Note: the PDK is modified. The flow below ran on ASAP7 with modified .lib files, in which the cells' delays, pin capacitances and power were randomly rescaled. The results are therefore not those of the original ASAP7. The other PDK files (.lef, .gds, wire RC) are unchanged.

`config.mk`:
```
export PLATFORM = asap7
export DESIGN_NAME = xccela_ctrl_tx_seq
export DESIGN_NICKNAME = d
export VERILOG_FILES = /design/src/rtl/xccela_ctrl_pkg.sv /design/src/rtl/xccela_ctrl_dn_cnt.sv /design/src/rtl/xccela_ctrl_tx_seq.sv
export SDC_FILE = /design/constraint.sdc
export NUM_CORES = 1
export LEC_CHECK = 0
export ABC_AREA = 1
export ABC_CLOCK_PERIOD_IN_PS = 560
export BC_NLDM_LIB_FILES = /design/modified/asap7sc7p5t_AO_RVT_FF_nldm_211120.lib /design/modified/asap7sc7p5t_INVBUF_RVT_FF_nldm_220122.lib /design/modified/asap7sc7p5t_OA_RVT_FF_nldm_211120.lib /design/modified/asap7sc7p5t_SIMPLE_RVT_FF_nldm_211120.lib /design/modified/asap7sc7p5t_SEQ_RVT_FF_nldm_220123.lib
export BUFFER_PORTS_ARGS = -buffer_cell BUFx2_ASAP7_75t_R
export CAP_MARGIN = 0
export CORE_AREA = 1 1 15.2 12.6
export CORNER = BC
export DETAILED_ROUTE_END_ITERATION = 10
export DIE_AREA = 0 0 16.2 13.6
export SLEW_MARGIN = 20
export SYNTH_ARGS = -nofsm -noshare
export SYNTH_HDL_FRONTEND = slang
export SYNTH_SLANG_ARGS = --single-unit
```
`constraint.sdc`:
```
# times in ps, capacitances in fF
create_clock -name clk -period 560 [get_ports clk]
set_input_delay 112 -clock clk [delete_from_list [all_inputs] [get_ports clk]]
set_output_delay 112 -clock clk [all_outputs]
set_load 1 [all_outputs]
```
`src/rtl/xccela_ctrl_pkg.sv`:
```
// Shared definitions for the Xccela controller transmit sequencer:
// FSM state encoding, command/address framing width, default opcodes and
// the pin bundle that drives the device-facing outputs.
package xccela_ctrl_pkg;

  localparam int unsigned CA_W   = 48;
  localparam int unsigned BEAT_W = 16;
  localparam int unsigned DQ_W   = 8;
  localparam int unsigned CNT_W  = 8;
  localparam int unsigned ST_W   = 3;

  localparam logic [7:0] RD_CMD_DEF = 8'h20;
  localparam logic [7:0] WR_CMD_DEF = 8'hA0;

  localparam logic [ST_W-1:0] ST_IDLE  = 3'd0;
  localparam logic [ST_W-1:0] ST_CA    = 3'd1;
  localparam logic [ST_W-1:0] ST_LAT   = 3'd2;
  localparam logic [ST_W-1:0] ST_WDATA = 3'd3;
  localparam logic [ST_W-1:0] ST_RDATA = 3'd4;
  localparam logic [ST_W-1:0] ST_END   = 3'd5;

  // CA phase is three beats; the counter is loaded with beats minus one.
  localparam logic [CNT_W-1:0] CA_LAST = 8'd2;

  // Device-facing pin bundle, registered as one unit.
  typedef struct packed {
    logic            ce_n;
    logic            oe;
    logic            ck_en;
    logic [DQ_W-1:0] rise;
    logic [DQ_W-1:0] fall;
  } pin_t;

  localparam pin_t PINS_OFF = '{ce_n: 1'b1, oe: 1'b0, ck_en: 1'b0, rise: '0, fall: '0};

  function automatic pin_t mk_pins(input logic ce_n, input logic oe, input logic ck_en,
                                   input logic [BEAT_W-1:0] w);
    pin_t p;
    p.ce_n  = ce_n;
    p.oe    = oe;
    p.ck_en = ck_en;
    p.rise  = w[BEAT_W-1:DQ_W];
    p.fall  = w[DQ_W-1:0];
    return p;
  endfunction

  function automatic logic [CA_W-1:0] ca_word(input logic [7:0] op, input logic [31:0] addr);
    return {op, addr, 8'h00};
  endfunction

endpackage

```
`src/rtl/xccela_ctrl_dn_cnt.sv`:
```
// Loadable 8-bit down-counter with a registered zero flag; shared by the
// CA beat, latency and write-word counting of the transmit sequencer.
//   load/load_val : synchronous load (has priority over dec)
//   dec           : decrement, saturating at zero
//   count / zero  : current value and (count == 0)
module xccela_ctrl_dn_cnt
  import xccela_ctrl_pkg::*;
(
  input  logic             clk,
  input  logic             reset_n,
  input  logic             load,
  input  logic [CNT_W-1:0] load_val,
  input  logic             dec,
  output logic [CNT_W-1:0] count,
  output logic             zero
);

  always_ff @(posedge clk or negedge reset_n) begin
    if (!reset_n) begin
      count <= '0;
      zero  <= 1'b1;
    end else if (load) begin
      count <= load_val;
      zero  <= (load_val == '0);
    end else if (dec && !zero) begin
      count <= count - CNT_W'(1);
      zero  <= (count == CNT_W'(1));
    end
  end

endmodule

```
`src/rtl/xccela_ctrl_tx_seq.sv`:
```
// Xccela/HyperRAM-style transmit sequencer. Accepts one linear burst command,
// drives the 48-bit CA phase, the latency gap and the write-data or read
// window, then one END cycle with CE# high.
// Ports: cmd_* command handshake and fields, lat_cycles latency clocks,
//        wdata_* write-data handshake, dq_rise/dq_fall/dq_oe DDR data pins,
//        ce_n chip enable, ck_en device clock gate, rd_start/rd_done receive
//        path handshake, busy (not IDLE).
// Every output is registered and reflects the state of the same cycle, so a
// write word handshaked in cycle t is on the pins with ck_en in cycle t+1.
// wdata_ready is therefore raised one cycle ahead of the first data slot.
module xccela_ctrl_tx_seq
  import xccela_ctrl_pkg::*;
#(
  parameter logic [7:0] RD_CMD = RD_CMD_DEF,
  parameter logic [7:0] WR_CMD = WR_CMD_DEF
) (
  input  logic              clk,
  input  logic              reset_n,
  input  logic              cmd_valid,
  output logic              cmd_ready,
  input  logic              cmd_rw,
  input  logic [31:0]       cmd_addr,
  input  logic [7:0]        cmd_len,
  input  logic [3:0]        lat_cycles,
  input  logic              wdata_valid,
  output logic              wdata_ready,
  input  logic [BEAT_W-1:0] wdata,
  output logic [DQ_W-1:0]   dq_rise,
  output logic [DQ_W-1:0]   dq_fall,
  output logic              dq_oe,
  output logic              ce_n,
  output logic              ck_en,
  output logic              rd_start,
  input  logic              rd_done,
  output logic              busy
);

  logic [ST_W-1:0]  state, state_n;
  pin_t             pins, pins_n;
  logic [CA_W-1:0]  ca_sr, ca_sr_n, ca_new;
  logic             rw_q;
  logic [7:0]       len_q;
  logic [3:0]       lat_q;
  logic             wdone, wdone_n;
  logic             cmd_fire, accept, data_go, ready_pre, rd_start_n, wdata_ready_n;
  logic             cnt_load, cnt_dec, cnt_zero;
  logic [CNT_W-1:0] cnt_val, cnt;

  assign cmd_fire = cmd_valid & cmd_ready;
  assign accept   = wdata_valid & wdata_ready;
  assign ca_new   = ca_word(cmd_rw ? RD_CMD : WR_CMD, cmd_addr);

  xccela_ctrl_dn_cnt u_cnt (
    .clk      (clk),
    .reset_n  (reset_n),
    .load     (cnt_load),
    .load_val (cnt_val),
    .dec      (cnt_dec),
    .count    (cnt),
    .zero     (cnt_zero)
  );

  // Command fields captured at the handshake.
  always_ff @(posedge clk or negedge reset_n) begin
    if (!reset_n) begin
      rw_q  <= 1'b0;
      len_q <= '0;
      lat_q <= '0;
    end else if (cmd_fire) begin
      rw_q  <= cmd_rw;
      len_q <= cmd_len;
      lat_q <= lat_cycles;
    end
  end

  // Next state and next pin values.
  always_comb begin
    state_n    = state;
    pins_n     = PINS_OFF;
    ca_sr_n    = ca_sr;
    wdone_n    = wdone;
    cnt_load   = 1'b0;
    cnt_dec    = 1'b0;
    cnt_val    = '0;
    rd_start_n = 1'b0;
    ready_pre  = 1'b0;
    data_go    = 1'b0;

    case (state)
      ST_IDLE: begin
        if (cmd_fire) begin
          state_n  = ST_CA;
          pins_n   = mk_pins(1'b0, 1'b1, 1'b1, ca_new[CA_W-1 -: BEAT_W]);
          ca_sr_n  = {ca_new[CA_W-BEAT_W-1:0], BEAT_W'(0)};
          cnt_load = 1'b1;
          cnt_val  = CA_LAST;
        end
      end
      ST_CA: begin
        if (!cnt_zero) begin
          cnt_dec   = 1'b1;
          pins_n    = mk_pins(1'b0, 1'b1, 1'b1, ca_sr[CA_W-1 -: BEAT_W]);
          ca_sr_n   = {ca_sr[CA_W-BEAT_W-1:0], BEAT_W'(0)};
          // Next beat is the last CA beat and data follows directly.
          ready_pre = (cnt == CNT_W'(1)) && (lat_q == 4'd0) && !rw_q;
        end else if (lat_q != 4'd0) begin
          state_n   = ST_LAT;
          pins_n    = mk_pins(1'b0, 1'b0, 1'b1, '0);
          cnt_load  = 1'b1;
          cnt_val   = CNT_W'(lat_q) - CNT_W'(1);
          ready_pre = (lat_q == 4'd1) && !rw_q;
        end else begin
          data_go = 1'b1;
        end
      end
      ST_LAT: begin
        if (!cnt_zero) begin
          cnt_dec   = 1'b1;
          pins_n    = mk_pins(1'b0, 1'b0, 1'b1, '0);
          ready_pre = (cnt == CNT_W'(1)) && !rw_q;
        end else begin
          data_go = 1'b1;
        end
      end
      ST_WDATA: begin
        if (wdone) begin
          state_n = ST_END;
        end else if (accept) begin
          pins_n = mk_pins(1'b0, 1'b1, 1'b1, wdata);
          if (cnt_zero) wdone_n = 1'b1;
          else          cnt_dec = 1'b1;
        end else begin
          pins_n = mk_pins(1'b0, 1'b1, 1'b0, {pins.rise, pins.fall});
        end
      end
      ST_RDATA: begin
        if (rd_done) state_n = ST_END;
        else         pins_n  = mk_pins(1'b0, 1'b0, 1'b1, '0);
      end
      ST_END:  state_n = ST_IDLE;
      default: state_n = ST_IDLE;
    endcase

    // Leaving CA/LAT into the data phase. For writes the counter holds the
    // words still to accept minus one; wdone marks that all were accepted,
    // which keeps a 256-word burst within 8 bits.
    if (data_go) begin
      if (rw_q) begin
        state_n    = ST_RDATA;
        pins_n     = mk_pins(1'b0, 1'b0, 1'b1, '0);
        rd_start_n = 1'b1;
      end else begin
        state_n = ST_WDATA;
        wdone_n = 1'b0;
        if (accept) begin
          pins_n = mk_pins(1'b0, 1'b1, 1'b1, wdata);
          if (len_q == 8'd0) begin
            wdone_n = 1'b1;
          end else begin
            cnt_load = 1'b1;
            cnt_val  = len_q - 8'd1;
          end
        end else begin
          pins_n   = mk_pins(1'b0, 1'b1, 1'b0, {pins.rise, pins.fall});
          cnt_load = 1'b1;
          cnt_val  = len_q;
        end
      end
    end

    wdata_ready_n = ready_pre || ((state_n == ST_WDATA) && !wdone_n);
  end

  // State and registered outputs.
  always_ff @(posedge clk or negedge reset_n) begin
    if (!reset_n) begin
      state       <= ST_IDLE;
      pins        <= PINS_OFF;
      ca_sr       <= '0;
      wdone       <= 1'b0;
      cmd_ready   <= 1'b0;
      wdata_ready <= 1'b0;
      rd_start    <= 1'b0;
      busy        <= 1'b0;
    end else begin
      state       <= state_n;
      pins        <= pins_n;
      ca_sr       <= ca_sr_n;
      wdone       <= wdone_n;
      cmd_ready   <= (state_n == ST_IDLE);
      wdata_ready <= wdata_ready_n;
      rd_start    <= rd_start_n;
      busy        <= (state_n != ST_IDLE);
    end
  end

  assign ce_n    = pins.ce_n;
  assign dq_oe   = pins.oe;
  assign ck_en   = pins.ck_en;
  assign dq_rise = pins.rise;
  assign dq_fall = pins.fall;

endmodule

```
`asap7_excerpts/config.mk`:
```
# Excerpt of asap7/config.mk
# The design's config.mk overrides what is set with ?=.
export DONT_USE_CELLS          = *x1p*_ASAP7* *xp*_ASAP7*
export DONT_USE_CELLS          += SDF* ICG*
export MIN_ROUTING_LAYER       ?= M2
export MIN_CLK_ROUTING_LAYER   ?= M4
export MAX_ROUTING_LAYER       ?= M7
```
`asap7_excerpts/tech.lef`:
```
# Excerpt of asap7/lef/asap7_tech_1x_201209.lef
LAYER M2
  TYPE ROUTING ;
  DIRECTION HORIZONTAL ;
  WIDTH 0.018 ;
  PITCH 0.045 0.036 ;
END M2
LAYER M3
  TYPE ROUTING ;
  DIRECTION VERTICAL ;
  PITCH 0.036 ;
  WIDTH 0.018 ;
END M3
LAYER M4
  TYPE ROUTING ;
  DIRECTION HORIZONTAL ;
  PITCH 0.048 ;
  WIDTH 0.024 ;
END M4
LAYER M5
  TYPE ROUTING ;
  DIRECTION VERTICAL ;
  PITCH 0.048 ;
  WIDTH 0.024 ;
END M5
LAYER M6
  TYPE ROUTING ;
  DIRECTION HORIZONTAL ;
  PITCH 0.064 ;
  WIDTH 0.032 ;
END M6
LAYER M7
  TYPE ROUTING ;
  DIRECTION VERTICAL ;
  PITCH 0.064 ;
  WIDTH 0.032 ;
  TYPE ROUTING ;
  DIRECTION VERTICAL ;
END M7
# Excerpt of asap7/lef/asap7sc7p5t_28_R_1x_220121a.lef
SITE asap7sc7p5t
  CLASS CORE ;
  SIZE 0.054 BY 0.270 ;
END asap7sc7p5t
```
`asap7_excerpts/setRC.tcl`:
```
# Excerpt of asap7/setRC.tcl
# kohm/um and fF/um, for estimates until the routed wires are extracted.
set_layer_rc -layer M2 -resistance 4.62311E-02 -capacitance 1.84542E-01
set_layer_rc -layer M3 -resistance 3.63251E-02 -capacitance 1.53955E-01
set_layer_rc -layer M4 -resistance 2.03083E-02 -capacitance 1.89434E-01
set_layer_rc -layer M5 -resistance 1.93005E-02 -capacitance 1.71593E-01
set_layer_rc -layer M6 -resistance 1.18619E-02 -capacitance 1.76146E-01
set_layer_rc -layer M7 -resistance 1.25311E-02 -capacitance 1.47030E-01
set_wire_rc -signal -resistance 3.23151E-02 -capacitance 1.73323E-01
set_wire_rc -clock -resistance 5.13971E-02 -capacitance 1.44549E-01
```
`asap7_excerpts/modified/cells.lib`:
```
/* modified .lib: these are not the original PDK's values */
/* An excerpt, not the whole library; the values are the modified ones that the flow read. It holds,
   for a selection of cell families, the type with the most instances after synthesis of the first
   run. It also covers part of the worst setup path after layout of the first run. Delay tables are
   given for some arcs of that path, cut to the rows and columns near its slews and loads. Of an
   arc's conditions, only those that set its delay on the path are kept. The other tables are
   samples, cut to their first index points. Units and nominal conditions, the same in each file,
   are given once. Everything else is left out. */
/* /design/modified/asap7sc7p5t_AO_RVT_FF_nldm_211120.lib (modified) */
library (asap7sc7p5t_AO_RVT_FF_nldm_211120) {
  delay_model : table_lookup;
  capacitive_load_unit (1,ff);
  leakage_power_unit : "1pW";
  time_unit : "1ps";
  voltage_unit : "1V";
  input_threshold_pct_fall : 50;
  input_threshold_pct_rise : 50;
  nom_voltage : 0.77;
  output_threshold_pct_fall : 50;
  output_threshold_pct_rise : 50;
  slew_lower_threshold_pct_fall : 10;
  slew_lower_threshold_pct_rise : 10;
  slew_upper_threshold_pct_fall : 90;
  slew_upper_threshold_pct_rise : 90;
  lu_table_template (delay_template_7x7_x1) {
    variable_1 : input_net_transition;
    variable_2 : total_output_net_capacitance;
  }
  cell (AO21x1_ASAP7_75t_R) {
    area : 0.08748;
    leakage_power () {
      value : 61.5113;
    }
    pin (Y) {
      direction : output;
      function : "(A1 * A2) + (B)";
      timing () {
        related_pin : "A1";
        timing_sense : positive_unate;
        timing_type : combinational;
        cell_rise (delay_template_7x7_x1) {
          index_1 ("5, 10, 20");
          index_2 ("0.72, 1.44, 2.88");
          values ( \
            "12.1824, 14.4298, 18.4553", \
            "13.0499, 15.3009, 19.321", \
            "14.4861, 16.7783, 20.8412" \
          );
        }
      }
    }
    pin (A1) {
      direction : input;
      capacitance : 0.626208;
      rise_capacitance : 0.626208;
      fall_capacitance : 0.617713;
    }
    pin (A2) {
      direction : input;
      capacitance : 0.640515;
      rise_capacitance : 0.640515;
      fall_capacitance : 0.640341;
    }
    pin (B) {
      direction : input;
      capacitance : 0.640808;
      rise_capacitance : 0.633086;
      fall_capacitance : 0.640808;
    }
  }
}
/* /design/modified/asap7sc7p5t_INVBUF_RVT_FF_nldm_220122.lib (modified) */
library (asap7sc7p5t_INVBUF_RVT_FF_nldm_211120) {
  lu_table_template (delay_template_7x7_x1) {
    variable_1 : input_net_transition;
    variable_2 : total_output_net_capacitance;
  }
  power_lut_template (power_template_7x7_x1) {
    variable_1 : input_transition_time;
    variable_2 : total_output_net_capacitance;
  }
  cell (BUFx2_ASAP7_75t_R) {
    area : 0.0729;
    leakage_power () {
      value : 88.7182;
    }
    pin (Y) {
      direction : output;
      function : "A";
      timing () {
        related_pin : "A";
        timing_sense : positive_unate;
        timing_type : combinational;
        cell_fall (delay_template_7x7_x1) {
          index_1 ("5, 10");
          index_2 ("1.44, 2.88");
          values ( \
            "14.4667, 16.8539", \
            "16.2356, 18.6247" \
          );
        }
      }
    }
    pin (A) {
      direction : input;
      capacitance : 0.467404;
      rise_capacitance : 0.467404;
      fall_capacitance : 0.467132;
    }
  }
  cell (INVx1_ASAP7_75t_R) {
    area : 0.04374;
    leakage_power () {
      value : 20.8744;
    }
    pin (Y) {
      direction : output;
      function : "!A";
      timing () {
        related_pin : "A";
        timing_sense : negative_unate;
        timing_type : combinational;
        cell_rise (delay_template_7x7_x1) {
          index_1 ("5, 10, 20, 40, 80");
          index_2 ("1.44, 2.88, 5.76");
          values ( \
            "5.75549, 8.86027, 14.984", \
            "7.10565, 10.1964, 16.3521", \
            "9.35923, 13.0202, 19.1791", \
            "12.4628, 17.367, 24.793", \
            "16.8401, 23.3774, 33.3747" \
          );
        }
        cell_fall (delay_template_7x7_x1) {
          index_1 ("10, 20");
          index_2 ("0.72, 1.44");
          values ( \
            "4.78745, 6.42874", \
            "6.02753, 8.22976" \
          );
        }
      }
      internal_power () {
        related_pin : "A";
        rise_power (power_template_7x7_x1) {
          index_1 ("5, 10");
          index_2 ("0.72, 1.44, 2.88");
          values ( \
            "0.182653, 0.188116, 0.192598", \
            "0.175864, 0.179152, 0.182479" \
          );
        }
      }
    }
    pin (A) {
      direction : input;
      capacitance : 0.478601;
      rise_capacitance : 0.478575;
      fall_capacitance : 0.478601;
    }
  }
}
/* /design/modified/asap7sc7p5t_OA_RVT_FF_nldm_211120.lib (modified) */
library (asap7sc7p5t_OA_RVT_FF_nldm_211120) {
  lu_table_template (delay_template_7x7_x1) {
    variable_1 : input_net_transition;
    variable_2 : total_output_net_capacitance;
  }
  cell (OAI21x1_ASAP7_75t_R) {
    area : 0.11664;
    leakage_power () {
      value : 71.4282;
    }
    pin (Y) {
      direction : output;
      function : "(!A1 * !A2) + (!B)";
      timing () {
        related_pin : "B";
        timing_sense : negative_unate;
        timing_type : combinational;
        when : "(!A1 * A2)";
        cell_fall (delay_template_7x7_x1) {
          index_1 ("5, 10");
          index_2 ("5.76, 11.52, 23.04");
          values ( \
            "19.0582, 32.1739, 58.3076", \
            "20.7068, 33.8296, 59.959" \
          );
        }
      }
    }
    pin (A1) {
      direction : input;
      capacitance : 0.904623;
      rise_capacitance : 0.904623;
      fall_capacitance : 0.894192;
    }
    pin (A2) {
      direction : input;
      capacitance : 0.787612;
      rise_capacitance : 0.786655;
      fall_capacitance : 0.787612;
    }
    pin (B) {
      direction : input;
      capacitance : 1.00659;
      rise_capacitance : 1.00614;
      fall_capacitance : 1.00659;
    }
  }
}
/* /design/modified/asap7sc7p5t_SIMPLE_RVT_FF_nldm_211120.lib (modified) */
library (asap7sc7p5t_SIMPLE_RVT_FF_nldm_250407) {
  lu_table_template (delay_template_7x7) {
    variable_1 : input_net_transition;
    variable_2 : total_output_net_capacitance;
  }
  power_lut_template (power_template_7x7) {
    variable_1 : input_transition_time;
    variable_2 : total_output_net_capacitance;
  }
  cell (AND3x1_ASAP7_75t_R) {
    area : 0.08748;
    cell_leakage_power : 74.7995;
    leakage_power () {
      value : 74.7995;
    }
    pin (Y) {
      direction : output;
      function : "(A * B * C)";
      timing () {
        related_pin : "A";
        timing_sense : positive_unate;
        timing_type : combinational;
        cell_rise (delay_template_7x7) {
          index_1 ("5, 10");
          index_2 ("0.72, 1.44");
          values ( \
            "16.9965, 19.7588", \
            "18.3515, 21.0985" \
          );
        }
      }
    }
    pin (A) {
      direction : input;
      capacitance : 0.522658;
      rise_capacitance : 0.521938;
      fall_capacitance : 0.522658;
    }
    pin (B) {
      direction : input;
      capacitance : 0.489958;
      rise_capacitance : 0.489958;
      fall_capacitance : 0.481021;
    }
    pin (C) {
      direction : input;
      capacitance : 0.516334;
      rise_capacitance : 0.516334;
      fall_capacitance : 0.506782;
    }
  }
  cell (NAND2x1_ASAP7_75t_R) {
    area : 0.08748;
    cell_leakage_power : 61.3392;
    leakage_power () {
      value : 61.3392;
    }
    pin (Y) {
      direction : output;
      function : "(!A) + (!B)";
      timing () {
        related_pin : "A";
        timing_sense : negative_unate;
        timing_type : combinational;
        cell_rise (delay_template_7x7) {
          index_1 ("5, 10, 20, 40, 80, 160");
          index_2 ("0.72, 1.44, 2.88, 5.76, 11.52");
          values ( \
            "6.04885, 7.61062, 10.6465, 16.6102, 28.4553", \
            "7.3273, 8.8984, 11.9549, 17.9406, 29.8001", \
            "9.58955, 11.4589, 14.6359, 20.6325, 32.5242", \
            "12.8642, 15.2666, 19.4062, 26.1222, 38.0141", \
            "17.6491, 20.8004, 26.2525, 35.0347, 48.9715", \
            "24.9018, 29.0841, 36.262, 47.7567, 66.1918" \
          );
        }
      }
      timing () {
        related_pin : "B";
        timing_sense : negative_unate;
        timing_type : combinational;
        cell_fall (delay_template_7x7) {
          index_1 ("20, 40");
          index_2 ("0.72, 1.44, 2.88");
          values ( \
            "5.87065, 7.76776, 10.7826", \
            "7.0308, 9.57676, 13.5646" \
          );
        }
      }
      internal_power () {
        related_pin : "B";
        rise_power (power_template_7x7) {
          index_1 ("5, 10");
          index_2 ("0.72, 1.44, 2.88");
          values ( \
            "0.341869, 0.373774, 0.402966", \
            "0.311805, 0.339486, 0.371682" \
          );
        }
      }
    }
    pin (A) {
      direction : input;
      capacitance : 0.863184;
      rise_capacitance : 0.863184;
      fall_capacitance : 0.836248;
    }
    pin (B) {
      direction : input;
      capacitance : 0.86444;
      rise_capacitance : 0.863152;
      fall_capacitance : 0.86444;
    }
  }
  cell (NAND2x2_ASAP7_75t_R) {
    area : 0.1458;
    pin (Y) {
      direction : output;
      function : "(!A) + (!B)";
      timing () {
        related_pin : "A";
        timing_sense : negative_unate;
        timing_type : combinational;
        cell_fall (delay_template_7x7) {
          index_1 ("5, 10, 20");
          index_2 ("2.88, 5.76, 11.52");
          values ( \
            "5.58248, 7.88681, 12.4534", \
            "6.36262, 8.70496, 13.2937", \
            "7.41055, 10.078, 14.8429" \
          );
        }
      }
    }
    pin (A) {
      direction : input;
      capacitance : 1.67927;
      rise_capacitance : 1.67927;
      fall_capacitance : 1.62895;
    }
    pin (B) {
      direction : input;
      capacitance : 1.77741;
      rise_capacitance : 1.77436;
      fall_capacitance : 1.77741;
    }
  }
  cell (NOR2x1_ASAP7_75t_R) {
    area : 0.08748;
    cell_leakage_power : 27.065;
    leakage_power () {
      value : 27.065;
    }
    pin (Y) {
      direction : output;
      function : "(!A * !B)";
      timing () {
        related_pin : "A";
        timing_sense : negative_unate;
        timing_type : combinational;
        cell_rise (delay_template_7x7) {
          index_1 ("5, 10, 20");
          index_2 ("0.72, 1.44");
          values ( \
            "7.89409, 10.0919", \
            "9.31204, 11.58", \
            "11.1388, 13.8429" \
          );
        }
      }
    }
    pin (A) {
      direction : input;
      capacitance : 0.784397;
      rise_capacitance : 0.75798;
      fall_capacitance : 0.784397;
    }
    pin (B) {
      direction : input;
      capacitance : 0.795017;
      rise_capacitance : 0.795017;
      fall_capacitance : 0.793606;
    }
  }
  cell (OR2x2_ASAP7_75t_R) {
    area : 0.08748;
    cell_leakage_power : 59.8074;
    leakage_power () {
      value : 59.8074;
    }
    pin (Y) {
      direction : output;
      function : "(A) + (B)";
      timing () {
        related_pin : "A";
        timing_sense : positive_unate;
        timing_type : combinational;
        cell_rise (delay_template_7x7) {
          index_1 ("5, 10, 20");
          index_2 ("1.44, 2.88");
          values ( \
            "17.2833, 20.1332", \
            "19.1717, 22.0143", \
            "22.7309, 25.5734" \
          );
        }
      }
    }
    pin (A) {
      direction : input;
      capacitance : 0.545413;
      rise_capacitance : 0.533435;
      fall_capacitance : 0.545413;
    }
    pin (B) {
      direction : input;
      capacitance : 0.54344;
      rise_capacitance : 0.54344;
      fall_capacitance : 0.542897;
    }
  }
  cell (TIEHIx1_ASAP7_75t_R) {
    area : 0.04374;
    cell_leakage_power : 0.847549;
    leakage_power () {
      value : 0.847549;
    }
    pin (H) {
      direction : output;
      function : "1";
    }
  }
  cell (XOR2x2_ASAP7_75t_R) {
    area : 0.16038;
    cell_leakage_power : 126.176;
    leakage_power () {
      value : 126.176;
    }
    pin (Y) {
      direction : output;
      function : "(A * !B) + (!A * B)";
      timing () {
        related_pin : "A";
        timing_sense : non_unate;
        timing_type : combinational;
        cell_rise (delay_template_7x7) {
          index_1 ("5, 10");
          index_2 ("1.44, 2.88");
          values ( \
            "23.0015, 25.5757", \
            "24.4626, 27.0409" \
          );
        }
      }
    }
    pin (A) {
      direction : input;
      capacitance : 0.707036;
      rise_capacitance : 0.65229;
      fall_capacitance : 0.707036;
    }
    pin (B) {
      direction : input;
      capacitance : 0.768035;
      rise_capacitance : 0.768035;
      fall_capacitance : 0.763392;
    }
  }
}
/* /design/modified/asap7sc7p5t_SEQ_RVT_FF_nldm_220123.lib (modified) */
library (asap7sc7p5t_SEQ_RVT_FF_nldm_220123) {
  lu_table_template (delay_template_7x7) {
    variable_1 : input_net_transition;
    variable_2 : total_output_net_capacitance;
  }
  power_lut_template (passive_power_template_7x1) {
    variable_1 : input_transition_time;
  }
  cell (DFFASRHQNx1_ASAP7_75t_R) {
    area : 0.37908;
    leakage_power () {
      value : 226.898;
    }
    pin (QN) {
      direction : output;
      function : "IQN";
      timing () {
        related_pin : "CLK";
        timing_sense : non_unate;
        timing_type : rising_edge;
        cell_rise (delay_template_7x7) {
          index_1 ("5, 10");
          index_2 ("0.72, 1.44, 2.88");
          values ( \
            "39.8994, 43.7139, 50.0098", \
            "41.5357, 45.3611, 51.6601" \
          );
        }
      }
    }
    pin (CLK) {
      direction : input;
      capacitance : 0.513215;
      rise_capacitance : 0.513215;
      fall_capacitance : 0.513017;
      internal_power () {
        when : "(!D * !RESETN * !SETN * !QN)";
        rise_power (passive_power_template_7x1) {
          index_1 ("5, 10");
          values ( \
            "0.57534, 0.567015" \
          );
        }
      }
    }
    pin (D) {
      direction : input;
      capacitance : 0.635898;
      rise_capacitance : 0.635898;
      fall_capacitance : 0.632921;
    }
    pin (RESETN) {
      direction : input;
      capacitance : 0.818967;
      rise_capacitance : 0.818967;
      fall_capacitance : 0.816309;
    }
    pin (SETN) {
      direction : input;
      capacitance : 1.18775;
      rise_capacitance : 1.18535;
      fall_capacitance : 1.18775;
    }
    ff (IQN,IQNN) {
      clear : "!SETN";
      clocked_on : "CLK";
      next_state : "!D";
      preset : "!RESETN";
    }
  }
}
```
Results with the modified .lib:
== Yosys cells after proc, flatten, opt, wreduce, memory -nomap -nowiden ==
Index checks and enable logic that the tools add are counted.

* Reduce and logical (&&, ||, !) cells: 21
* Eq/ne operators: 9
* Bitwise gates (word level): 2
* Muxes and demuxes: 63
* Add/sub/neg operators: 3

{| class="wikitable"
|+ Operators with widths
! operator !! number
|-
| 19-bit 2-to-1 mux || 8
|-
| 48-bit 2-to-1 mux || 2
|-
| 48-bit one-hot mux with 2 select lines || 1
|-
| 19-bit one-hot mux with 5 select lines || 1
|-
| 8-bit 2-to-1 mux || 9
|-
| 1-bit 2-to-1 mux || 27
|-
| 3-bit 2-to-1 mux || 7
|-
| 17-bit 2-to-1 mux || 1
|-
| 8-bit zero test || 2
|-
| 8-bit one-hot mux with 2 select lines || 1
|-
| 8-bit by 1-bit subtractor with 8-bit output, second input constant || 2
|-
| 3-bit one-hot mux with 5 select lines || 1
|-
| 3-bit by 2-bit equality test with 1-bit output, second input constant || 3
|-
| 8-bit by 1-bit equality test with 1-bit output, second input constant || 1
|-
| 1-bit one-hot mux with 2 select lines || 4
|-
| 1-bit logical AND || 6
|-
| 3-bit zero test || 2
|-
| 4-bit by 1-bit subtractor with 5-bit output, second input constant || 1
|-
| 4-bit by 1-bit equality test with 1-bit output, second input constant || 1
|-
| 4-bit zero test || 1
|-
| 2-bit inequality test, second input constant || 2
|-
| 2-bit nonzero test || 2
|-
| 4-bit nonzero test || 1
|-
| 3-bit by 1-bit equality test with 1-bit output, second input constant || 1
|-
| other kinds (8) || 11
|}

* Bits of input ports: 66
* Word-level logic and storage cells: 115
* Register bits after elaboration: 97

== Longest topological paths before layout ==
Gate-level depths: netlist of the first run.

* Depth after elaboration: 10
* Mapped depth: 13
* Gate-level depth less buffers: 13

== By module ==
From an unflattened synthesis of the first run, not the netlist that was laid out.

* Cells, all modules: 562
* Area, all modules: 70.451 um^2

{| class="wikitable"
|+ By module, submodules not included
! module !! times used !! cells each !! sequential area each (um^2) !! area each (um^2)
|-
| xccela_ctrl_tx_seq || 1 || 460 || 24.261 || 58.349
|-
| xccela_ctrl_dn_cnt || 1 || 102 || 3.412 || 12.101
|}

== Worst setup path before layout of the first run ==
No wires, ideal clock.

* Path kind: input to register
* Start: input cmd_valid
* End: register u_cnt.count[0]
* Buffers on the path: 1
* Stages on the path: 11
* Path slack: 313.2 ps
* Setup time: 15.9 ps
* Arrival time: 230.8 ps
* Cell sequence: NAND2x1 > INVx1 > NAND2x1 > NAND2x1 > INVx1 > NAND2x2 > INVx5 > OAI21x1 > BUFx6f > OAI21x1 > NAND2x1

* Cells in the longest elaborated chain, start to end: 8
* Elaborated cells between the ends (all ways): 9

{| class="wikitable"
|+ RTL lines
! element !! line !! RTL
|-
| start: declaration || xccela_ctrl_tx_seq.sv:19 || <nowiki>input logic cmd_valid,</nowiki>
|-
| 1-bit bitwise AND (*) || xccela_ctrl_tx_seq.sv:49 || <nowiki>assign cmd_fire = cmd_valid & cmd_ready;</nowiki>
|-
| 1-bit 2-to-1 mux (*) || xccela_ctrl_tx_seq.sv:91 || <nowiki>if (cmd_fire) begin</nowiki>
|-
| 1-bit one-hot mux with 2 select lines (*) || xccela_ctrl_tx_seq.sv:89 || <nowiki>case (state)</nowiki>
|-
| 1-bit 2-to-1 mux || xccela_ctrl_tx_seq.sv:157 || <nowiki>if (len_q == 8'd0) begin</nowiki>
|-
| 1-bit 2-to-1 mux || xccela_ctrl_tx_seq.sv:155 || <nowiki>if (accept) begin</nowiki>
|-
| 1-bit 2-to-1 mux || xccela_ctrl_tx_seq.sv:148 || <nowiki>if (rw_q) begin</nowiki>
|-
| 1-bit 2-to-1 mux (*) || xccela_ctrl_tx_seq.sv:147 || <nowiki>if (data_go) begin</nowiki>
|-
| 8-bit 2-to-1 mux / 2-bit nonzero test (equally long branches) || - ||
|-
| end signal: assignment || xccela_ctrl_dn_cnt.sv:23 || <nowiki>count <= load_val;</nowiki>
|-
| end signal: assignment || xccela_ctrl_dn_cnt.sv:26 || <nowiki>count <= count - CNT_W'(1);</nowiki>
|-
| end: declaration || xccela_ctrl_dn_cnt.sv:14 || <nowiki>output logic [CNT_W-1:0] count,</nowiki>
|}

Every way passes the cells marked *; elsewhere a longest branch is shown, timed or not.
A chain may end at the register's enable or synchronous reset.

== Worst setup path after layout of the first run ==
* Start: input cmd_valid
* End: register u_cnt.count[7]

Same word-level chain as after synthesis.

== The excerpt's cells in the synthesized netlist of the first run ==
{| class="wikitable"
|+ Cells by type
! cell type !! number !! total area (um^2)
|-
| INVx1 || 108 || 4.724
|-
| NAND2x1 || 81 || 7.086
|-
| DFFASRHQNx1 || 73 || 27.673
|-
| AO21x1 || 48 || 4.199
|-
| NOR2x1 || 48 || 4.199
|-
| OAI21x1 || 29 || 3.383
|-
| BUFx2 || 14 || 1.021
|-
| XOR2x2 || 7 || 1.123
|-
| NAND2x2 || 4 || 0.583
|-
| AND3x1 || 3 || 0.262
|-
| OR2x2 || 2 || 0.175
|-
| TIEHIx1 || 1 || 0.044
|-
| other types (19) || 75 || 9.958
|-
| total || 493 || 64.429
|}

== Slew, load and delay along the final worst setup path of the first run ==
Extracted parasitics: loads include the wires, and delays are computed at the effective capacitance, not at the whole load.

* Path kind: input to register
* Input arrival: 112.0 ps

{| class="wikitable"
|+ Arc by arc
! cell type !! pins !! edges !! input wire delay (ps) !! input slew (ps) !! fanout !! output load (fF) !! cell delay (ps)
|-
| BUFx2 || A to Y || fall to fall || 0.1 || 0.2 || 1 || 1.04 || 12.1
|-
| NAND2x1 || A to Y || fall to rise || 0.1 || 6.4 || 2 || 1.52 || 8.1
|-
| INVx1 || A to Y || rise to fall || 0.2 || 11.0 || 1 || 1.24 || 6.1
|-
| BUFx3 || A to Y || fall to fall || 0.1 || 7.4 || 43 || 32.43 || 27.6
|-
| NAND2x1 || A to Y || fall to rise || 4.2 || 72.8 || 6 || 4.94 || 30.9
|-
| NAND2x1 || A to Y || rise to fall || 0.2 || 38.0 || 3 || 2.24 || 10.4
|-
| INVx1 || A to Y || fall to rise || 0.1 || 13.3 || 1 || 1.75 || 8.5
|-
| NAND2x2 || A to Y || rise to fall || 0.1 || 11.3 || 7 || 8.09 || 10.4
|-
| INVx5 || A to Y || fall to rise || 0.6 || 19.5 || 5 || 4.37 || 7.2
|-
| OAI21x1 || B to Y || rise to fall || 0.2 || 9.0 || 13 || 11.85 || 33.4
|-
| INVx1 || A to Y || fall to rise || 1.1 || 69.0 || 4 || 3.79 || 24.5
|-
| NAND2x1 || B to Y || rise to fall || 0.3 || 31.8 || 1 || 0.89 || 7.1
|-
| NAND2x1 || A to Y || fall to rise || 0.1 || 9.2 || 1 || 0.81 || 7.3
|}

* Arrival time: 313.3 ps
* Required time: 595.4 ps
* Path slack: 282.0 ps

Results with the modified .lib:
==> impl_metrics.env, run 1 <==
export IMPL_synth_cell_area_sq_um=64.4
export IMPL_cts_setup_buffers=0
export IMPL_main_combinational_cell_family_by_area_after_synthesis="simple AND/OR/NAND/NOR gates"
export IMPL_clk_latency_ps=51
export IMPL_number_of_antenna_cells_inserted=0
export IMPL_fillCellCount=897
export IMPL_grt_setup_unrepaired="no"
export IMPL_clock_input_transition_at_the_sequential_cells_of_the_worst_setup_and_hold_paths_ps=18
export IMPL_detailedPlacementHpwl_mm=1.01
export IMPL_critical_path_cell_chain="BUFx2, NAND2x1, INVx1, BUFx3, NAND2x1, NAND2x1, INVx1, NAND2x2, INVx5, OAI21x1, INVx1, NAND2x1, NAND2x1"
export IMPL_timing_clock_skew_ps=3.14
export IMPL_holdCritPathClass="reg2reg"
export IMPL_avgRoutedWirePerCell_um=1.72
export IMPL_floorplan_row_count=42
export IMPL_via_count=4457
export IMPL_outcome="finished clean"
export IMPL_ir_drop_mv=4.19
export IMPL_gp_congestion=0.538
export IMPL_floorplan_die_area_sq_um=220
export IMPL_p_leak_nw=32.1
export IMPL_m3RoutedLength_um=547
export IMPL_floorplan_core_area_sq_um=160
export IMPL_wl_m4_um=114
export IMPL_antenna_violating_nets_post_route=0
export IMPL_internal_power_mw=0.975
export IMPL_cts_made_buffers=9
export IMPL_sequentialPowerShare=0.426
export IMPL_slew_limit_headroom=0.542
export IMPL_area_fraction_in_compound_gates_after_synthesis=0.204
export IMPL_pwr_share_comb=0.481
export IMPL_drc=0
export IMPL_p_sw_mw=0.445
export IMPL_critPathKind="in2reg"
export IMPL_report_final_hold_viol_count=0
export IMPL_crit_top_cell="NAND2x1_ASAP7_75t_R"
export IMPL_synth_warnings=1
export IMPL_synthSimpleGateAreaFrac=0.241
export IMPL_grt_overflow_total=0
export IMPL_cp_top_family="buffers and inverters"
export IMPL_tightestPinTransition_ps=147
export IMPL_final_min_period_over_clock_period=0.496
export IMPL_design_area_sq_um=76.5
export IMPL_cts_htree_levels=3
export IMPL_cp_max_fo=43
export IMPL_crit_slowest_cell="OAI21x1_ASAP7_75t_R"
export IMPL_synth_xor_area_share=0.0224
export IMPL_arrival_ps=313
export IMPL_critPathRequiredTime_ps=595
export IMPL_synth_distinct_cells=31
export IMPL_grt_start_max_net_pins=44
export IMPL_post_synth_inst_count=493
export IMPL_setup_violations_final=0
export IMPL_drv_slew=0
export IMPL_syn_mean_instance_area_sq_um=0.131
export IMPL_global_route_wire_length_before_repair_mm=2.04
export IMPL_power_mw=1.42
export IMPL_cts_root_buf="BUFx4_ASAP7_75t_R"
export IMPL_worstSetupStartpointType="primary input"
export IMPL_worstPathBufferInverterCount=6
export IMPL_synth_seq_area_share=0.430
export IMPL_post_dp_cell_area_sq_um=75.0
export IMPL_numPlacedInstances=722
export IMPL_io_pins=89
export IMPL_post_cts_resized_instances=0
export IMPL_area_growth_pct=18.8
export IMPL_clock_tree_buffer_depth=2
export IMPL_routed_wl_mm=1.27
export IMPL_numClockSinks=73
export IMPL_clock_fmax_mhz=3600
export IMPL_tns_ps=0
export IMPL_grt_pass1_vias=4226
export IMPL_die_width_um=16.2
export IMPL_cts_hold_repair_buffers=0
export IMPL_fin_crit_ps=278
export IMPL_grt_use_total=0.0730
export IMPL_effective_utilization_at_floorplan=0.402
export IMPL_drt_pass1_iter_count=3
export IMPL_worst_setup_ep_type="register"
export IMPL_power_per_cell_area_nw_per_um2=18600
export IMPL_die_height_um=13.6
export IMPL_post_synth_fa_ha_maj_area_fraction=0
export IMPL_power_share_switching=0.313
export IMPL_drive_gt1_frac=0.216
export IMPL_cts_tree="done"
export IMPL_clockPowerShare=0.093
export IMPL_synth_register_bits=73
export IMPL_via_per_inst=6.04
export IMPL_max_cap_viol_count=0
export IMPL_drt_initial_violations=76
export IMPL_fin_cells=738
export IMPL_nNetsFinal=715
export IMPL_drt_m2_wl_um=555
export IMPL_place_port_buffers=88
export IMPL_crit_path_max_incr_delay_ps=33
==> synthesized netlist by cell type <==
cell type	n	area, sq um
INVx5_ASAP7_75t_R	1	0.102
BUFx12f_ASAP7_75t_R	1	0.262
OR3x1_ASAP7_75t_R	1	0.0875
INVx1_ASAP7_75t_R	108	4.72
NOR2x1_ASAP7_75t_R	48	4.20
NAND2x2_ASAP7_75t_R	4	0.583
NAND3x1_ASAP7_75t_R	10	1.60
DFFASRHQNx1_ASAP7_75t_R	73	27.7
BUFx2_ASAP7_75t_R	14	1.02
AOI21x1_ASAP7_75t_R	1	0.117
AO21x1_ASAP7_75t_R	48	4.20
AO32x1_ASAP7_75t_R	24	2.80
AND4x1_ASAP7_75t_R	1	0.102
OR4x1_ASAP7_75t_R	1	0.102
XNOR2x2_ASAP7_75t_R	2	0.321
OAI21x1_ASAP7_75t_R	29	3.38
OA21x2_ASAP7_75t_R	9	0.919
AO21x2_ASAP7_75t_R	1	0.102
AOI211x1_ASAP7_75t_R	1	0.175
AND2x2_ASAP7_75t_R	2	0.175
NAND2x1_ASAP7_75t_R	81	7.09
AND3x1_ASAP7_75t_R	3	0.262
XOR2x2_ASAP7_75t_R	7	1.12
INVx2_ASAP7_75t_R	3	0.175
TIEHIx1_ASAP7_75t_R	1	0.0437
OAI22x1_ASAP7_75t_R	7	1.02
NAND3x2_ASAP7_75t_R	3	0.875
NOR2x2_ASAP7_75t_R	2	0.292
OR2x2_ASAP7_75t_R	2	0.175
BUFx6f_ASAP7_75t_R	2	0.292
AO221x1_ASAP7_75t_R	3	0.437
==> placed cells by master (no fill, tap or decap), drive strengths merged <==
cell type,instances
OAI21,29
DFFASRHQN,73
XNOR2,2
AND4,1
AO221,3
OR2,2
AO32,24
OAI22,7
OA21,9
OR3,1
OR4,1
BUF,99
AOI21,1
INV,119
AND2,2
TIEHI,73
AND3,3
NAND2,85
NOR2,50
XOR2,7
AOI211,1
AO21,49
NAND3,13
==> power groups by stage <==
| stage | Clock (mW) | Sequential (mW) | Combinational [mW] |
|---|---|---|---|
| final | 0.133 | 0.605 | 0.682 |
| after global routing | 0.142 | 0.612 | 0.719 |
| after CTS | 0.136 | 0.605 | 0.685 |
| after detailed placement | 0 | 0.616 | 0.684 |
| after global placement | 0 | 0.614 | 0.679 |
| after floorplan | 0 | 0.596 | 0.629 |
==> sequential cells by signal, indices dropped and copies added, names as in the netlist, 3 cells and up <==
| register | count |
|---|---|
| u_cnt.count | 8 |
| len_q | 8 |
| dq_rise | 8 |
| ca_sr | 24 |
| dq_fall | 8 |
| state | 3 |
| lat_q | 4 |
==> through the flow <==
step / utilization / setup WS (ps) / hold slack [ps]
after floorplan: - / 313 / 40.2
after global placement: 0.468 / 227 / 42.4
after detailed placement: 0.468 / 224 / 43.8
after CTS: 0.477 / 276 / 42.6
after global routing: 0.477 / 272 / 43.0
final: 0.477 / 282 / 41.8
==> area by class of cell <==
class                           instances  area (sq um)  share of cell area
Clock buffer                            9         0.919              0.0120
Tie cell                               73          3.19              0.0417
Inverter                              112          5.00              0.0653
Sequential cell                        73          27.7               0.362
Multi-Input combinational cell        290          30.1               0.394
Clock inverter                          7         0.569             0.00743
Timing Repair Buffer                   90          6.59              0.0861
Tap cell                               84          2.45              0.0320
==> layer usage <==
layer	track usage	share of wire	vias to the layer above
M1	-	-	1794
M2	0.183	0.44	2379
M3	0.128	0.43	226
M4	0.0257	0.090	58
M5	0.0228	0.044	0
M6	0	0	0
M7	0	0	-
==> kinds of logic (layout without fill, tap and decap cells) <==
family          count (synthesis)  in the layout
buf+inv                       129            218
compound gates                123            123
other cells                     1             73
flops                          73             73
simple gates                  158            158
xor+xnor                        9              9
==> worst paths after layout <==
check / endpoint / slack [ps] / cells past startpoint / from
hold reg to reg: dq_rise[1] / 42 / 1 / ca_sr[41]
setup reg to reg: u_cnt.count[0] / 291 / 11 / state[2]
min in group asynchronous: len_q[2] / 84 / 1 / reset_n
max in group asynchronous: u_cnt.zero / 366 / 2 / reset_n
hold / removal: dq_rise[1] / 42 / 1 / ca_sr[41]
setup / recovery: u_cnt.count[7] / 282 / 13 / cmd_valid
No activity file was read; power rests on OpenSTA's default activity.
==> inputs of run 2 (changes only) <==
Settings changed: ABC_CLOCK_PERIOD_IN_PS 560 to 269.
Clock period 560 ps to 269 ps, I/O delays scaled along.
Results with the modified .lib:
==> run 2 against run 1 <==
Sequential power rose by 110%. Clock skew fell by 0.23 ps. Sequential cell count unchanged. Critical path depth fell by 3. Power rose by 110%. Routed wire length is 0.16% higher. Via count increased by 1.1%. Count of clock-buffer cells in the layout rose by 3. Utilization grew 0.78 points. Die area unchanged.
==> impl_metrics.env, run 2 (same netlist as run 1, synthesis figures left out) <==
export IMPL_antenna_violating_nets_post_route=0
export IMPL_largest_register_ff_count=24
export IMPL_tns_ps=0
export IMPL_cts_tree="done"
export IMPL_drt_initial_violations=158
export IMPL_place_port_buffers=88
export IMPL_nNetsFinal=722
export IMPL_detailedPlacementHpwl_mm=1.02
export IMPL_rr_worst_depth=10
export IMPL_cts_root_buf="BUFx4_ASAP7_75t_R"
export IMPL_registers_top_by_ff_count="ca_sr"
export IMPL_cts_hold_repair_buffers=0
export IMPL_grt_setup_unrepaired="no"
export IMPL_gp_congestion=0.541
export IMPL_io_pins=89
export IMPL_tightestPinTransition_ps=110
export IMPL_die_height_um=13.6
export IMPL_via_per_inst=6.05
export IMPL_drt_pass1_iter_count=4
export IMPL_grt_start_max_net_pins=43
export IMPL_fin_crit_ps=231
export IMPL_drv_slew=0
export IMPL_worst_setup_ep_type="register"
export IMPL_clock_fmax_mhz=4330
export IMPL_cts_made_buffers=9
export IMPL_power_mw=3.04
export IMPL_timing_clock_skew_ps=2.91
export IMPL_wl_m4_um=111
export IMPL_holdCritPathClass="in2reg"
export IMPL_report_final_hold_viol_count=0
export IMPL_outcome="finished clean"
export IMPL_slew_limit_headroom=0.657
export IMPL_effective_utilization_at_floorplan=0.402
export IMPL_preCtsSetupSlack_ps=44.8
export IMPL_critPathRequiredTime_ps=304
export IMPL_critPathKind="reg2reg"
export IMPL_clock_tree_buffer_depth=2
export IMPL_holdPathEnd="len_q[4]"
export IMPL_numClockSinks=73
export IMPL_cp_max_fo=9
export IMPL_drc=0
export IMPL_drive_gt1_frac=0.224
export IMPL_grt_overflow_total=0
export IMPL_cts_htree_levels=3
export IMPL_r2r_end="u_cnt.count[3]"
export IMPL_avgRoutedWirePerCell_um=1.71
export IMPL_layout_cells_most_common="INVx1_ASAP7_75t_R"
export IMPL_routed_wl_mm=1.28
export IMPL_max_cap_viol_count=0
export IMPL_post_route_worst_setup_slack_ps=37.8
export IMPL_final_min_period_over_clock_period=0.859
export IMPL_layout_cells_most_common_list="INVx1_ASAP7_75t_R (109), BUFx2_ASAP7_75t_R (88), NAND2x1_ASAP7_75t_R (81), DFFASRHQNx1_ASAP7_75t_R (73), TIEHIx1_ASAP7_75t_R (73)"
export IMPL_ir_drop_mv=9.03
export IMPL_worst_hold_startpoint="cmd_len[4]"
export IMPL_hold_path_depth=2
export IMPL_fillCellCount=911
export IMPL_clock_input_transition_at_the_sequential_cells_of_the_worst_setup_and_hold_paths_ps=19
export IMPL_grt_pass1_vias=4260
export IMPL_worstReg2RegStart="state[2]"
export IMPL_area_growth_pct=20.7
export IMPL_floorplan_row_count=42
export IMPL_arrival_ps=266
export IMPL_drt_m2_wl_um=557
export IMPL_global_route_wire_length_before_repair_mm=2.06
export IMPL_die_width_um=16.2
export IMPL_ff2ff_setup_slack_ps=38
export IMPL_clk_latency_ps=50
export IMPL_post_cts_resized_instances=0
export IMPL_cts_setup_buffers=0
export IMPL_floorplan_core_area_sq_um=160
export IMPL_m3RoutedLength_um=542
export IMPL_worstSetupStartpointType="register"
export IMPL_number_of_antenna_cells_inserted=0
export IMPL_grt_use_total=0.0737
export IMPL_setup_violations_final=0
export IMPL_power_per_cell_area_nw_per_um2=39000
export IMPL_via_count=4505
export IMPL_floorplan_die_area_sq_um=220
export IMPL_p_leak_nw=33.3
[run 2: layout make-up]
cell class	instances	area, sq um	area share
clock buffer	12	1.36	0.0174
inverter	112	5.00	0.0643
timing repair buffer	97	7.38	0.0948
clock inverter	4	0.598	0.00769
multi-input combinational	290	30.1	0.387
tie	73	3.19	0.0410
sequential	73	27.7	0.356
tap	84	2.45	0.0315
[run 2: where the power goes]
part           internal, mW  switching, mW
sequential             1.11          0.143
clock                 0.177          0.147
combinational         0.823          0.640
total                  2.11          0.931
[run 2: metal layers]
metal / track usage / share of wire / up-vias
M7: 0 / 0 / -
M6: 0 / 0 / 0
M5: 0.0285 / 0.049 / 0
M4: 0.0210 / 0.087 / 63
M3: 0.128 / 0.43 / 231
M2: 0.186 / 0.44 / 2403
M1: - / - / 1808
[run 2: worst max path at each step]
| stage | end | from | slack, ps |
|---|---|---|---|
| global route | u_cnt.count[6] | state[2] | 30 |
| floorplan | u_cnt.count[5] | state[0] | 63 |
| detailed placement | u_cnt.count[3] | state[2] | 45 |
| finish | u_cnt.count[3] | state[2] | 38 |
| global placement | u_cnt.count[5] | state[2] | 49 |
| CTS | u_cnt.count[6] | state[2] | 40 |
[run 2: metrics by stage]
step	hold slack, ps	cell area (sq um)	instances	utilization
finish	14.2	77.8	745	0.485
global route	10.7	77.8	745	0.485
CTS	12.3	77.8	745	0.485
detailed placement	43.7	75.8	729	0.473
global placement	42.5	75.8	729	0.473
floorplan	25.9	67.6	565	-
[run 2: worst max-delay path, cell delays in order, from the launching register on]
cell                     delay (ps)
DFFASRHQNx1_ASAP7_75t_R          69
NAND3x1_ASAP7_75t_R              25
NAND2x2_ASAP7_75t_R               8
NAND3x2_ASAP7_75t_R              14
INVx2_ASAP7_75t_R                 9
NAND3x2_ASAP7_75t_R              10
NAND2x2_ASAP7_75t_R              13
INVx5_ASAP7_75t_R                 7
OAI21x1_ASAP7_75t_R              17
BUFx3_ASAP7_75t_R                27
OAI21x1_ASAP7_75t_R              12
==> inputs of run 3 (changes only) <==
Settings changed: GPL_TIMING_DRIVEN set to 0.
Results with the modified .lib:
==> run 3 against run 2 <==
Die area is the same. Global-route usage grew 0.27 points. Critical path depth grew 3. Routed wire length grew 3.5%. Design area grew 1.3%. Clock power grew 4%. Power grew 1.7%. Sequential share of layout area shrank 0.46 points. Register-to-register slack lost 2 ps. Count of clock-buffer cells in the layout is the same.
==> impl_metrics.env, run 3 (same netlist as run 1, synthesis figures left out) <==
export IMPL_outcome="finished clean"
export IMPL_drv_slew=0
export IMPL_clock_input_transition_at_the_sequential_cells_of_the_worst_setup_and_hold_paths_ps=18
export IMPL_layout_cells_most_common_list="INVx1_ASAP7_75t_R (109), BUFx2_ASAP7_75t_R (102), NAND2x1_ASAP7_75t_R (81), DFFASRHQNx1_ASAP7_75t_R (73), TIEHIx1_ASAP7_75t_R (73)"
export IMPL_clock_tree_buffer_depth=2
export IMPL_clock_fmax_mhz=4290
export IMPL_cts_tree="done"
export IMPL_clk_latency_ps=50
export IMPL_worst_setup_ep_type="register"
export IMPL_place_port_buffers=88
export IMPL_io_pins=89
export IMPL_drive_gt1_frac=0.234
export IMPL_drt_m2_wl_um=558
export IMPL_ir_drop_mv=9.12
export IMPL_holdCritPathClass="in2async"
export IMPL_rr_worst_depth=13
export IMPL_gp_congestion=0.543
export IMPL_m2_capacity_usage_during_global_routing=0.189
export IMPL_die_height_um=13.6
export IMPL_grt_start_max_net_pins=32
export IMPL_layout_cells_most_common="INVx1_ASAP7_75t_R"
export IMPL_power_mw=3.09
export IMPL_global_route_wire_length_before_repair_mm=2.12
export IMPL_critPathRequiredTime_ps=305
export IMPL_cts_hold_repair_buffers=0
export IMPL_largest_register_ff_count=24
export IMPL_floorplan_core_area_sq_um=160
export IMPL_grt_m3_usage=0.135
export IMPL_floorplan_die_area_sq_um=220
export IMPL_ff2ff_setup_slack_ps=36
export IMPL_power_per_cell_area_nw_per_um2=39200
export IMPL_floorplan_row_count=42
export IMPL_p_leak_nw=34.8
export IMPL_detailedPlacementHpwl_mm=1.09
export IMPL_area_growth_pct=22.3
export IMPL_grt_setup_unrepaired="no"
export IMPL_worstReg2RegStart="state[0]"
export IMPL_tns_ps=0
export IMPL_numClockSinks=73
export IMPL_cts_made_buffers=9
export IMPL_cp_max_fo=10
export IMPL_cts_root_buf="BUFx4_ASAP7_75t_R"
export IMPL_cts_htree_levels=3
export IMPL_wl_m4_um=125
export IMPL_global_route_usage_m4=0.0305
export IMPL_r2r_end="u_cnt.count[0]"
export IMPL_final_min_period_over_clock_period=0.866
export IMPL_cts_setup_buffers=0
export IMPL_grt_use_total=0.0764
export IMPL_drt_initial_violations=77
export IMPL_gr_max_usage_layer="M2"
export IMPL_via_count=4629
export IMPL_effective_utilization_at_floorplan=0.402
export IMPL_arrival_ps=269
export IMPL_m3RoutedLength_um=577
export IMPL_post_cts_resized_instances=0
export IMPL_nNetsFinal=732
export IMPL_fin_crit_ps=233
export IMPL_number_of_antenna_cells_inserted=0
export IMPL_timing_clock_skew_ps=3.16
export IMPL_tightestPinTransition_ps=83.0
export IMPL_critPathKind="reg2reg"
export IMPL_via_per_inst=6.14
export IMPL_registers_top_by_ff_count="ca_sr"
export IMPL_setup_violations_final=0
export IMPL_slew_limit_headroom=0.741
export IMPL_fillCellCount=940
export IMPL_routed_wl_mm=1.32
export IMPL_avgRoutedWirePerCell_um=1.75
export IMPL_max_cap_viol_count=0
export IMPL_antenna_violating_nets_post_route=0
export IMPL_grt_pass1_vias=4383
export IMPL_die_width_um=16.2
export IMPL_drc=0
export IMPL_report_final_hold_viol_count=0
export IMPL_grt_overflow_total=0
export IMPL_drt_pass1_iter_count=3
export IMPL_worstSetupStartpointType="register"
-- run 3: layout make-up --
type / instances / area (sq um) / area share
plain buffers: 17 / 1.57 / 0.0200
clock buffers: 12 / 1.53 / 0.0194
clock inverters: 3 / 0.190 / 0.00241
inverters: 112 / 5.00 / 0.0635
multi-input cells: 290 / 30.1 / 0.382
flip-flops and latches: 73 / 27.7 / 0.351
well taps: 84 / 2.45 / 0.0311
tie cells: 73 / 3.19 / 0.0405
repair buffers: 90 / 7.06 / 0.0895
-- run 3: worst max-delay path, stage by stage, from the launching register on --
cell	delay [ps]
DFFASRHQNx1_ASAP7_75t_R	58
NAND2x1_ASAP7_75t_R	9
INVx1_ASAP7_75t_R	8
NAND2x1_ASAP7_75t_R	5
INVx1_ASAP7_75t_R	17
NAND2x1_ASAP7_75t_R	19
NAND2x1_ASAP7_75t_R	16
INVx1_ASAP7_75t_R	9
NAND2x2_ASAP7_75t_R	15
INVx5_ASAP7_75t_R	7
OAI21x1_ASAP7_75t_R	11
BUFx6f_ASAP7_75t_R	23
OAI21x1_ASAP7_75t_R	11
NAND2x1_ASAP7_75t_R	7
-- run 3: per-layer routing --
metal / vias to the layer above / part of all wire
M1: 1827 / -
M2: 2506 / 0.42
M3: 238 / 0.44
M4: 58 / 0.095
M5: 0 / 0.044
M6: 0 / 0
M7: - / 0
-- run 3: power by group --
part	switching, mW	leakage [nW]	internal (mW)
Clock	0.140	1.37	0.197
Sequential	0.134	9.63	1.11
Combinational	0.657	23.8	0.855
Total	0.931	34.8	2.16
-- run 3: worst max-delay path by stage --
stage / startpoint / to / slack, ps
after floorplan: state[0] / u_cnt.count[5] / 63
after global placement: state[0] / u_cnt.count[0] / 40
after detailed placement: state[0] / u_cnt.count[0] / 38
after CTS: state[0] / u_cnt.count[0] / 35
after global routing: state[0] / u_cnt.count[0] / 22
final: state[0] / u_cnt.count[0] / 36
-- run 3: per-stage QoR --
stage               area (sq um)  utilization  cells  hold slack, ps  setup slack (ps)
floorplan                   67.6            -    565            25.9              62.7
global placement            76.4        0.476    737            41.6              39.9
detailed placement          77.1        0.480    739            42.0              37.8
CTS                         78.8        0.491    754            10.9              34.7
global route                78.8        0.491    754            10.3              21.9
finish                      78.8        0.491    754            11.8              36.0
